### config.mk
export PLATFORM = asap7
export DESIGN_NAME = uart_tx_arbiter
export DESIGN_NICKNAME = d
export VERILOG_FILES = /design/src/rtl/uart_tx_arbiter.sv
export SDC_FILE = /design/constraint.sdc
export NUM_CORES = 1
export LEC_CHECK = 0
export BUFFER_PORTS_ARGS = -buffer_cell BUFx2_ASAP7_75t_R
export CAP_MARGIN = 30
export CORE_MARGIN = 2.5
export CORE_UTILIZATION = 40
export CORNER = TC
export CTS_CLUSTER_SIZE = 14
export DETAILED_ROUTE_END_ITERATION = 8
export PLACE_DENSITY = 0.7
export REMOVE_ABC_BUFFERS = 1
export SYNTH_ARGS = -nofsm -noshare
export SYNTH_HDL_FRONTEND = slang
export SYNTH_SLANG_ARGS = --single-unit
### constraint.sdc
# times in ps, capacitances in fF
create_clock -name clk -period 1015 [get_ports clk]
set_clock_uncertainty 15 [all_clocks]
set_input_delay 152.25 -clock clk [delete_from_list [all_inputs] [get_ports clk]]
set_output_delay 152.25 -clock clk [all_outputs]
set_load 1 [all_outputs]
### src/rtl/uart_tx_arbiter.sv
// Round-robin arbiter that shares one byte-wide UART transmitter between N packet requesters.
// The grant is held for a whole packet; a watchdog reclaims it from an owner that stops presenting bytes.
module uart_tx_arbiter #(
  parameter int unsigned N         = 4,
  parameter int unsigned IDX_WIDTH = 2,
  parameter int unsigned TIMEOUT   = 65535,
  parameter int unsigned TO_WIDTH  = 16
) (
  input  logic             clk,
  input  logic             reset,
  input  logic [8*N-1:0]   in_data,
  input  logic [N-1:0]     in_valid,
  input  logic [N-1:0]     in_last,
  output logic [N-1:0]     in_ready,
  output logic [7:0]       tx_data,
  output logic             tx_req,
  input  logic             tx_ready,
  output logic [N-1:0]     grant,
  output logic             busy
);

  typedef enum logic [0:0] {StIdle, StSend} state_e;

  localparam logic [TO_WIDTH-1:0] StallLast = TO_WIDTH'(TIMEOUT == 0 ? 0 : TIMEOUT - 1);
  localparam logic [TO_WIDTH-1:0] StallMax  = '1;
  localparam logic [IDX_WIDTH-1:0] LastIdx  = IDX_WIDTH'(N - 1);

  state_e                 state_q, state_d;
  logic [IDX_WIDTH-1:0]   owner_q, owner_d;
  logic [IDX_WIDTH-1:0]   rr_ptr_q, rr_ptr_d;
  logic [TO_WIDTH-1:0]    stall_ctr_q, stall_ctr_d;

  logic [IDX_WIDTH-1:0]   pick_idx;
  logic                   pick_found;
  logic [IDX_WIDTH-1:0]   cand;
  logic [IDX_WIDTH-1:0]   owner_next;

  // First valid requester scanning upward from rr_ptr, wrapping modulo N.
  always_comb begin
    pick_idx   = '0;
    pick_found = 1'b0;
    cand       = '0;
    for (int unsigned k = 0; k < N; k++) begin
      cand = IDX_WIDTH'((32'(rr_ptr_q) + k) % N);
      if (!pick_found && in_valid[cand]) begin
        pick_found = 1'b1;
        pick_idx   = cand;
      end
    end
  end

  assign owner_next = (owner_q == LastIdx) ? '0 : owner_q + 1'b1;

  always_comb begin
    state_d     = state_q;
    owner_d     = owner_q;
    rr_ptr_d    = rr_ptr_q;
    stall_ctr_d = stall_ctr_q;
    case (state_q)
      StIdle: begin
        if (pick_found) begin
          state_d     = StSend;
          owner_d     = pick_idx;
          stall_ctr_d = '0;
        end
      end
      StSend: begin
        if (in_valid[owner_q]) begin
          // A slow transmitter never counts as a stall.
          if (tx_ready) begin
            stall_ctr_d = '0;
            if (in_last[owner_q]) begin
              state_d  = StIdle;
              rr_ptr_d = owner_next;
            end
          end
        end else begin
          if (stall_ctr_q != StallMax) stall_ctr_d = stall_ctr_q + 1'b1;
          if (TIMEOUT != 0 && stall_ctr_q == StallLast) begin
            state_d  = StIdle;
            rr_ptr_d = owner_next;
          end
        end
      end
      default: state_d = StIdle;
    endcase
  end

  always_comb begin
    in_ready = '0;
    grant    = '0;
    tx_data  = '0;
    tx_req   = 1'b0;
    busy     = 1'b0;
    if (state_q == StSend) begin
      busy              = 1'b1;
      grant[owner_q]    = 1'b1;
      tx_req            = in_valid[owner_q];
      tx_data           = in_data[32'(owner_q) * 8 +: 8];
      in_ready[owner_q] = tx_ready && in_valid[owner_q];
    end
  end

  always_ff @(posedge clk or posedge reset) begin
    if (reset) begin
      state_q     <= StIdle;
      owner_q     <= '0;
      rr_ptr_q    <= '0;
      stall_ctr_q <= '0;
    end else begin
      state_q     <= state_d;
      owner_q     <= owner_d;
      rr_ptr_q    <= rr_ptr_d;
      stall_ctr_q <= stall_ctr_d;
    end
  end

endmodule

==> results.py, run 1 <==
metrics = {
    "detailed_routing": {
        "drcViolationCount": 0,
        "wl_per_cell_um": 1.861,
        "drt_pass1_iterations": 2,
        "vias": 2289,
        "vias_per_cell": 6.503,
        "wl_m4_um": 44,
        "first_iter_violations": 84,
        "drt-total-wl_um": 655,
        "wl_m2_um": 223,
        "wl_m3_um": 322,
        "final_antenna_net_count": 0,
    },
    "setup_path": {
        "reg2reg_depth": 6,
        "required_ps": 848,
        "cp.depth": 5,
        "critPathLaunchType": "flop",
        "cp_max_fo": 29,
        "cp_top_family": "flip-flops",
        "cp_data_arrival_time_ps": 438,
        "cp_num_buf_inv": 2,
        "cpMaxStageDelayCell": "DFFASRHQNx1",
        "crit_chain": "INVx1 > AO21x1 > OR2x2 > OA211x2 > BUFx2",
        "cpPeakStageDelay_ps": 143,
        "end_kind": "output pin",
        "worstSetupPathType": "reg2out",
    },
    "sta": {
        "post-route-min-period_ps": 605.7,
        "rsz0062_at_grt": "no",
        "hold_viol": 0,
        "finalSetupTns_ps": 0,
        "drv_slew": 0,
        "finalWorstSetupSlack_ps": 409.3,
        "period_share_pct": 59.67,
        "max_freq_ghz": 1.651,
        "relSlewSlack_pct": 40.31,
        "worstMarginPinSlew_ps": 191.0,
        "finalSetupViolations": 0,
        "hold_slack_ps": 48.04,
    },
    "die": {
        "io_pins": 61,
        "core_um2": 63.85,
        "fp.dieH_um": 13.23,
        "num_rows": 29,
        "fp.dieW_um": 13.23,
        "initial_utilization_pct": 42.48,
        "die_area_um2": 175.1,
    },
    "status": {
        "status": "complete, no violations",
    },
    "power_and_ir_drop": {
        "pwr-share-seq_pct": 21.9,
        "p_total_uw": 152.9,
        "p_clk_share_pct": 7.4,
        "switching_share_pct": 45.54,
        "ir_drop_uv": 1079,
        "p_per_area_mw_per_mm2": 4608,
        "internal_power_uw": 83.25,
        "p_sw_uw": 69.64,
        "leakage_nw": 23.20,
        "comb_power_share_pct": 70.7,
    },
    "clock_network": {
        "htree_levels": 1,
        "cts_made_buffers": 3,
        "clock_sinks": 21,
        "cts_setup_buffers": 0,
        "postCtsResizedCells": 0,
        "clk_pin_slew_ps": 36,
        "cts_hold_buf": 0,
        "cts_tree": "done",
        "clock-root-buffer": "BUFx2",
        "cts_buffer_depth": 2,
        "worstSkewPairLatency_ps": 48,
    },
    "placement": {
        "dp_cells": 348,
        "portBuffers": 60,
        "place.gp.congestion": 0.5485,
        "dp_hpwl_um": 546.3,
        "pre_cts_slack_ps": 436.8,
    },
    "yosys": {
        "ys_seq_elements": 21,
        "avgSynthCellArea_um2": 0.1216,
        "synth_area_um2": 27.12,
        "synth.yosys.seq_area_share_pct": 29.35,
        "syn_inst": 223,
        "synth_cell_types": 31,
        "yosys_warnings": 1,
    },
    "hold_path": {
        "hold_path_class": "reg2reg",
        "hold_depth": 1,
    },
    "grt": {
        "grt_overflow_total": 0,
        "grt_pass1_vias": 2086,
        "grt_max_degree": 30,
        "grt.total_usage_pct": 4.435,
        "grt_pass1_wl_um": 1035,
    },
    "final_layout": {
        "final_cells": 352,
        "nets": 338,
        "synthToLayoutAreaGrowth_pct": 22.36,
        "drive_above_1_share_pct": 44.22,
        "antennaDiodeCount": 0,
    },
    "flow_run": {
        "cap_violations": 0,
    },
}
flip-flops by register name, summed over array words and instances (netlist names):
name	count
stall_ctr_q	16
owner_q	2
state_q	1
rr_ptr_q	2
worst paths after layout:
check	start	end	slack (ps)
max in group asynchronous	reset	stall_ctr_q[3]	826
min	stall_ctr_q[15]	stall_ctr_q[15]	48
min in group asynchronous	reset	rr_ptr_q[1]	124
max	owner_q[0]	tx_data[5]	409
min reg2reg	stall_ctr_q[15]	stall_ctr_q[15]	48
max reg2reg	owner_q[0]	stall_ctr_q[5]	426
cell usage in the layout, fill, tap and decap left out:
cell / Yosys / layout
AO21x2: 6 / 6
OR4x1: 5 / 5
OR5x1: 2 / 2
OR3x1: 8 / 8
OR4x2: 2 / 2
AND2x2: 20 / 20
BUFx2: 8 / 64
NAND2x1: 13 / 13
AND2x4: 1 / 1
AO211x2: 3 / 3
AOI21x1: 4 / 4
OA21x2: 11 / 11
AND3x1: 6 / 6
AO21x1: 24 / 24
INVx1: 25 / 25
NAND2x2: 1 / 1
AO32x1: 1 / 1
OA211x2: 11 / 11
OAI21x1: 5 / 5
TIEHIx1: 1 / 21
XOR2x2: 1 / 1
AO221x1: 4 / 4
DFFASRHQNx1: 21 / 21
AOI211x1: 2 / 2
NOR2x1: 9 / 9
OR2x2: 10 / 10
AND4x1: 7 / 7
OAI22x1: 7 / 7
cell families (layout without fill, tap and decap cells):
kind of cell / count (synthesis) / after routing / share of synthesized area [%]
compound gates: 78 / 78 / 32.96
flops: 21 / 21 / 29.35
buf+inv: 38 / 89 / 8.333
other cells: 1 / 21 / 0.1613
simple gates: 84 / 84 / 28.60
xor+xnor: 1 / 1 / 0.5914
cell usage after synthesis, drive strengths merged:
library cell	count	area, µm²
OAI22	7	1.021
INV	25	1.094
DFFASRHQN	21	7.961
OR2	10	0.8748
OA211	11	1.283
AO32	1	0.1166
OR4	7	0.7436
AND2	21	1.895
TIEHI	1	0.04374
AO21	30	2.712
AOI21	4	0.4666
OA21	11	1.123
OAI21	5	0.5832
NOR2	9	0.7873
AND4	7	0.7144
AND3	6	0.5249
AOI211	2	0.3499
AO211	3	0.6998
AO221	4	0.5832
XOR2	1	0.1604
OR3	8	0.6998
NAND2	14	1.283
OR5	2	0.2333
BUF	13	1.166
per-stage QoR:
stage / util [%] / instance area [µm²]
2_1_floorplan: - / 26.83
3_3_place_gp: 51.52 / 32.89
3_5_place_dp: 51.52 / 32.89
4_1_cts: 51.98 / 33.18
5_1_grt: 51.98 / 33.18
6_report: 51.98 / 33.18
power groups by stage:
| stage | clock network, mW | logic, mW | registers (mW) |
|---|---|---|---|
| after global placement | 0 | 0.109 | 0.0342 |
| after detailed placement | 0 | 0.109 | 0.0344 |
| after global routing | 0.0122 | 0.113 | 0.0343 |
| after CTS | 0.0115 | 0.109 | 0.0337 |
| after floorplan | 0 | 0.0847 | 0.0324 |
| final | 0.0113 | 0.108 | 0.0335 |
final cells by class:
class	instances	area, µm²
fill	378	30.66
multi-input combinational	163	16.85
sequential	21	7.961
timing repair buffer	60	4.374
tap	58	1.691
inverter	25	1.094
tie	21	0.9185
clock buffer	4	0.2916
layer usage:
layer / up-vias / GRT usage (%) / share of wire (%)
M2: 1217 / 8.637 / 34
M7: - / 0 / 0
M1: 909 / - / -
M3: 110 / 8.681 / 49
M6: 0 / 0 / 0
M5: 0 / 2.725 / 9.9
M4: 53 / 1.628 / 6.7
Power figures use the tool's default switching activity.
==> inputs of run 2 (changes only) <==
--- a/config.mk
+++ b/config.mk
@@ -12,7 +12,7 @@
 export CORNER = TC
 export CTS_CLUSTER_SIZE = 14
 export DETAILED_ROUTE_END_ITERATION = 8
-export PLACE_DENSITY = 0.7
+export PLACE_DENSITY = 0.72
 export REMOVE_ABC_BUFFERS = 1
 export SYNTH_ARGS = -nofsm -noshare
 export SYNTH_HDL_FRONTEND = slang
==> constraint.sdc (replaced) <==
# times in ps, capacitances in fF
create_clock -name clk -period 500 [get_ports clk]
set_clock_uncertainty 15 [all_clocks]
set_input_delay 75 -clock clk [delete_from_list [all_inputs] [get_ports clk]]
set_output_delay 75 -clock clk [all_outputs]
set_load 1 [all_outputs]
==> run 2 against run 1 <==
Compared with the run above: clock power is 110% higher; flip-flop and latch count stayed put; worst setup slack lost 330 ps; sequential power increased by 68%; largest power group unchanged; final area increased by 0.97%; core utilization rose by 0.50 points; register-to-register slack got worse by 340 ps; first-iteration DRC count up 7.1%; worst hold slack lost 1.1 ps; power increased by 110%; critical path depth up 2; critical endpoint is now stall_ctr_q[15]; non-clock buffer count up 3.
==> results.py, run 2 (same netlist as run 1, synthesis figures left out) <==
metrics = {
    "setup_path": {
        "crit_chain": "BUFx6f > INVx1 > AO211x2 > AO21x1 > OA211x2 > NAND2x2 > OAI22x1",
        "end_kind": "flop",
        "cpPeakStageDelay_ps": 88,
        "cp_top_family": "compound AO/OA/AOI/OAI gates",
        "worstSetupPathType": "reg2reg",
        "required_ps": 513,
        "cp_data_arrival_time_ps": 431,
        "cp_num_buf_inv": 2,
        "critPathLaunchType": "flop",
        "cp_max_fo": 29,
        "cpMaxStageDelayCell": "OA211x2",
    },
    "sta": {
        "rsz0062_at_grt": "no",
        "period_share_pct": 83.44,
        "worstMarginPinSlew_ps": 179.3,
        "drv_slew": 0,
        "post-route-min-period_ps": 417.2,
        "finalSetupViolations": 0,
        "max_freq_ghz": 2.397,
        "relSlewSlack_pct": 43.96,
        "finalWorstSetupSlack_ps": 82.79,
        "hold_viol": 0,
    },
    "power_and_ir_drop": {
        "p_per_area_mw_per_mm2": 9466,
        "leakage_nw": 23.68,
        "p_total_uw": 317.2,
        "ir_drop_uv": 2472,
    },
    "die": {
        "fp.dieH_um": 13.23,
        "num_rows": 29,
        "io_pins": 61,
        "initial_utilization_pct": 42.48,
        "core_um2": 63.85,
        "die_area_um2": 175.1,
        "fp.dieW_um": 13.23,
    },
    "detailed_routing": {
        "drt_pass1_iterations": 3,
        "vias": 2351,
        "drcViolationCount": 0,
        "drt-total-wl_um": 695,
        "wl_per_cell_um": 1.958,
        "first_iter_violations": 90,
        "vias_per_cell": 6.623,
        "final_antenna_net_count": 0,
    },
    "clock_network": {
        "cts_made_buffers": 3,
        "cts_hold_buf": 0,
        "clock_sinks": 21,
        "cts_tree": "done",
        "cts_setup_buffers": 0,
        "worstSkewPairLatency_ps": 48,
        "postCtsResizedCells": 0,
        "cts_buffer_depth": 2,
        "clk_pin_slew_ps": 37,
        "clock-root-buffer": "BUFx2",
        "htree_levels": 1,
    },
    "placement": {
        "portBuffers": 60,
        "dp_cells": 351,
        "place_area_um2": 33.21,
        "place.gp.congestion": 0.5662,
        "pre_cts_slack_ps": 87.32,
        "dp_hpwl_um": 570,
    },
    "final_layout": {
        "drive_above_1_share_pct": 44.78,
        "stdcell_area_um2": 33.50,
        "final_common_cell": "BUFx2",
        "fin_util_pct": 52.48,
        "largestRegisters": "stall_ctr_q (16), owner_q (2), rr_ptr_q (2)",
        "antennaDiodeCount": 0,
        "final_cells": 355,
        "synthToLayoutAreaGrowth_pct": 23.55,
        "largest_reg_flops": 16,
        "top_register": "stall_ctr_q",
        "nets": 341,
        "layout_common_cells": "64 x BUFx2, 25 x INVx1, 24 x AO21x1",
    },
    "flow_run": {
        "cap_violations": 0,
    },
    "grt": {
        "grt_pass1_wl_um": 1090,
        "grt.total_usage_pct": 4.710,
        "grt_overflow_total": 0,
        "grt_pass1_vias": 2183,
        "grt_max_degree": 30,
    },
    "hold_path": {
        "hold_path_class": "reg2reg",
    },
    "status": {
        "status": "complete, no violations",
    },
}
## run 2: cell types whose count changed in the layout (fill, tap and decap cells not counted)
cell	change
BUFx3	+2
BUFx6f	+1
## run 2: area by class of cell
type                    instances  area, µm²
tie cells                      21     0.9185
fillers                       367      30.34
well taps                      58      1.691
multi-input cells             163      16.85
repair buffers                 63      4.695
inverters                      25      1.094
clock buffers                   4     0.2916
flip-flops and latches         21      7.961
## run 2: final timing paths
| path | from | endpoint | slack, ps | cells past startpoint |
|---|---|---|---|---|
| max | owner_q[0] | stall_ctr_q[15] | 83 | 7 |
| min | stall_ctr_q[15] | stall_ctr_q[15] | 47 | 1 |
| max reg2reg | owner_q[0] | stall_ctr_q[15] | 83 | 7 |
| min reg2reg | stall_ctr_q[15] | stall_ctr_q[15] | 47 | 1 |
| max in group asynchronous | reset | stall_ctr_q[8] | 387 | 2 |
| min in group asynchronous | reset | rr_ptr_q[1] | 49 | 2 |
## run 2: power breakdown
| part | internal (mW) | switching [mW] | leakage, nW |
|---|---|---|---|
| clock | 0.00819 | 0.0155 | 0.273 |
| combinational | 0.119 | 0.118 | 20.2 |
| sequential | 0.0452 | 0.0110 | 3.20 |
| total | 0.172 | 0.145 | 23.7 |
## run 2: layer usage
layer	vias to the layer above	track usage, %	wire, µm
M4	56	1.427	55
M1	915	-	-
M5	0	3.338	77
M6	0	0	0
M7	-	0	0
M3	147	9.053	333
M2	1233	9.251	229
## run 2: metrics by stage
| step | hold slack [ps] | setup TNS (ps) |
|---|---|---|
| after floorplan | 44.89 | -111.2 |
| after global placement | 48.02 | 0 |
| after detailed placement | 47.77 | 0 |
| after CTS | 47.10 | 0 |
| after global routing | 49.60 | 0 |
| final | 46.95 | 0 |
==> inputs of run 3 (changes only) <==
--- a/config.mk
+++ b/config.mk
@@ -5,6 +5,7 @@
 export SDC_FILE = /design/constraint.sdc
 export NUM_CORES = 1
 export LEC_CHECK = 0
+export ABC_AREA = 1
 export BUFFER_PORTS_ARGS = -buffer_cell BUFx2_ASAP7_75t_R
 export CAP_MARGIN = 30
 export CORE_MARGIN = 2.5
@@ -12,7 +13,7 @@
 export CORNER = TC
 export CTS_CLUSTER_SIZE = 14
 export DETAILED_ROUTE_END_ITERATION = 8
-export PLACE_DENSITY = 0.72
+export PLACE_DENSITY = 0.71
 export REMOVE_ABC_BUFFERS = 1
 export SYNTH_ARGS = -nofsm -noshare
 export SYNTH_HDL_FRONTEND = slang
==> constraint.sdc (replaced) <==
# times in ps, capacitances in fF
create_clock -name clk -period 360 [get_ports clk]
set_clock_uncertainty 15 [all_clocks]
set_input_delay 54 -clock clk [delete_from_list [all_inputs] [get_ports clk]]
set_output_delay 54 -clock clk [all_outputs]
set_load 1 [all_outputs]
==> run 3 against run 2 <==
Compared with the run above: synthesized area increased by 19%; final area increased by 16%; global-route usage decreased by 0.31 points; critical path type is now reg2out; die area increased by 11%; core utilization decreased by 1.8 points; clock-buffer cell count unchanged; non-clock buffer count increased by 5; worst hold slack got worse by 18 ps; final cell count increased by 15%; via count increased by 6.1%; routed wire length increased by 2.7%.
==> results.py, run 3 <==
metrics = {
    "status": {
        "status": "complete, no violations",
    },
    "sta": {
        "hold_viol": 0,
        "relSlewSlack_pct": 43.51,
        "drv_slew": 0,
        "finalSetupViolations": 0,
        "worstMarginPinSlew_ps": 180.8,
        "period_share_pct": 96.27,
        "post-route-min-period_ps": 346.6,
        "hold_slack_ps": 28.58,
        "finalSetupTns_ps": 0,
        "max_freq_ghz": 2.885,
        "rsz0062_at_grt": "no",
        "finalWorstSetupSlack_ps": 13.43,
    },
    "die": {
        "die_area_um2": 195.2,
        "fp.dieW_um": 13.97,
        "num_rows": 32,
        "core_um2": 76.98,
        "io_pins": 61,
        "initial_utilization_pct": 41.82,
        "fp.dieH_um": 13.97,
    },
    "clock_network": {
        "htree_levels": 1,
        "clk_pin_slew_ps": 40,
        "clock_sinks": 21,
        "clock-root-buffer": "BUFx2",
        "cts_tree": "done",
        "cts_made_buffers": 3,
        "cts_buffer_depth": 2,
        "worstSkewPairLatency_ps": 50,
    },
    "yosys": {
        "synthArstFlopShare_pct": 100.0,
        "synthTopCellsByCount": "44 x NAND2x1, 37 x NOR2x1, 36 x OAI21x1",
        "synth_area_um2": 32.19,
        "syn_inst": 263,
        "synthDominantAreaCellType": "DFFASRHQNx1",
        "synth.most_common_cell": "NAND2x1",
        "avgSynthCellArea_um2": 0.1224,
        "ys_seq_elements": 21,
        "synthTopCellsByArea": "DFFASRHQNx1 25%, OAI21x1 13%, NAND2x1 12%",
        "synth_top_area_share_pct": 24.73,
        "synth.yosys.seq_area_share_pct": 24.73,
        "synth_ff_type": "DFFASRHQNx1",
        "synth_cell_types": 26,
        "yosys_warnings": 1,
    },
    "final_layout": {
        "largest_reg_flops": 16,
        "nFillCells": 437,
        "nets": 389,
        "final_cells": 409,
        "top_register": "stall_ctr_q",
        "fin_util_pct": 50.68,
        "stdcell_area_um2": 39.02,
        "antennaDiodeCount": 0,
        "final_common_cell": "BUFx2",
        "largestRegisters": "stall_ctr_q (16), owner_q (2), rr_ptr_q (2)",
        "synthToLayoutAreaGrowth_pct": 21.19,
        "drive_above_1_share_pct": 31.88,
        "layout_common_cells": "63 x BUFx2, 44 x NAND2x1, 37 x NOR2x1",
    },
    "detailed_routing": {
        "drt_pass1_iterations": 2,
        "first_iter_violations": 21,
        "vias_per_cell": 6.098,
        "vias": 2494,
        "drcViolationCount": 0,
        "wl_per_cell_um": 1.746,
        "drt-total-wl_um": 714,
        "final_antenna_net_count": 0,
    },
    "power_and_ir_drop": {
        "leakage_nw": 28.01,
        "p_per_area_mw_per_mm2": 12670,
        "ir_drop_uv": 3596,
        "p_total_uw": 494.2,
    },
    "placement": {
        "place_area_um2": 38.30,
        "dp_hpwl_um": 608.4,
        "dp_cells": 403,
        "portBuffers": 60,
        "pre_cts_slack_ps": 31.31,
        "place.gp.congestion": 0.5237,
    },
    "setup_path": {
        "critPathLaunch": "owner_q[0]",
        "reg2reg_slack_ps": 31,
        "worstSetupPathType": "reg2out",
        "cp_max_fo": 9,
        "critPathLaunchType": "flop",
        "cp_data_arrival_time_ps": 278,
        "required_ps": 291,
        "endpoint": "tx_data[2]",
        "r2r-end": "stall_ctr_q[2]",
        "end_kind": "output pin",
        "reg2reg_from": "rr_ptr_q[0]",
        "reg2reg_depth": 7,
    },
    "grt": {
        "grt_overflow_total": 0,
        "grt_max_degree": 22,
        "grt_pass1_vias": 2271,
        "grt_pass1_wl_um": 1130,
        "grt.total_usage_pct": 4.404,
    },
    "flow_run": {
        "cap_violations": 0,
    },
    "hold_path": {
        "hold_path_class": "in2async",
    },
}
-- run 3: changes by cell type in the layout (fill, tap and decap cells not counted), moves of 6 or more --
cell | before | now
NAND3x1 | 0 | 7
AO22x1 | 0 | 16
AND2x2 | 20 | 13
OAI22x1 | 7 | 0
NOR2x1 | 9 | 37
AOI21x1 | 4 | 13
NAND2x1 | 13 | 44
OR2x2 | 10 | 0
AO21x1 | 24 | 3
OA211x2 | 11 | 0
AO21x2 | 6 | 0
AND4x1 | 7 | 0
OAI21x1 | 5 | 36
OR3x1 | 8 | 2
-- run 3: worst min path at each step --
stage | to | depth (start not counted)
after detailed placement | stall_ctr_q[6] | 1
after CTS | stall_ctr_q[1] | 2
final | stall_ctr_q[1] | 2
after floorplan | stall_ctr_q[7] | 1
after global placement | stall_ctr_q[6] | 1
after global routing | stall_ctr_q[2] | 2
-- run 3: critical path: stages (launching register included) --
cell	delay [ps]
DFFASRHQNx1	65
BUFx6f	23
BUFx3	30
NOR2x1	31
AO22x1	36
OA21x2	24
BUFx2	20
-- run 3: logic make-up (layout without fill, tap and decap cells) --
family / Yosys count / in the layout / share of synthesized area [%]
compound gates: 79 / 79 / 28.71
xor+xnor: 4 / 4 / 1.993
buf+inv: 41 / 103 / 9.330
flops: 21 / 21 / 24.73
other cells: 1 / 21 / 0.1359
simple gates: 117 / 117 / 35.10
-- run 3: power breakdown --
part           internal, mW  leakage [nW]  switching, mW  total, mW
clock                0.0203         0.512         0.0226     0.0428
combinational         0.150          24.3          0.215      0.365
sequential           0.0676          3.21         0.0187     0.0863
total                 0.238          28.0          0.256      0.494
-- run 3: layout make-up --
cell class              count  area (µm²)  area share (%)
multi-input cells         200       21.18           54.30
repair buffers             68       5.249           13.45
clock buffers               4      0.4228           1.084
well taps                  64       1.866           4.783
flip-flops and latches     21       7.961           20.40
inverters                  31       1.414           3.625
tie cells                  21      0.9185           2.354
-- run 3: layer usage --
| layer | up-vias | global-route usage [%] | wire [µm] | share of wire, % |
|---|---|---|---|---|
| M7 | - | 0 | 0 | 0 |
| M6 | 0 | 0 | 0 | 0 |
| M5 | 0 | 1.134 | 20 | 2.8 |
| M4 | 19 | 1.296 | 69 | 9.7 |
| M3 | 132 | 7.352 | 286 | 40 |
| M2 | 1342 | 11.67 | 339 | 47 |
| M1 | 1001 | - | - | - |
-- run 3: timing repair --
item / in CTS / in global routing
hold endpoints to repair: 0 / 0
hold buffers: 0 / 0
setup buffers: 1 / 1
gates resized for setup: 0 / 0
setup endpoints to repair: 11 / 9
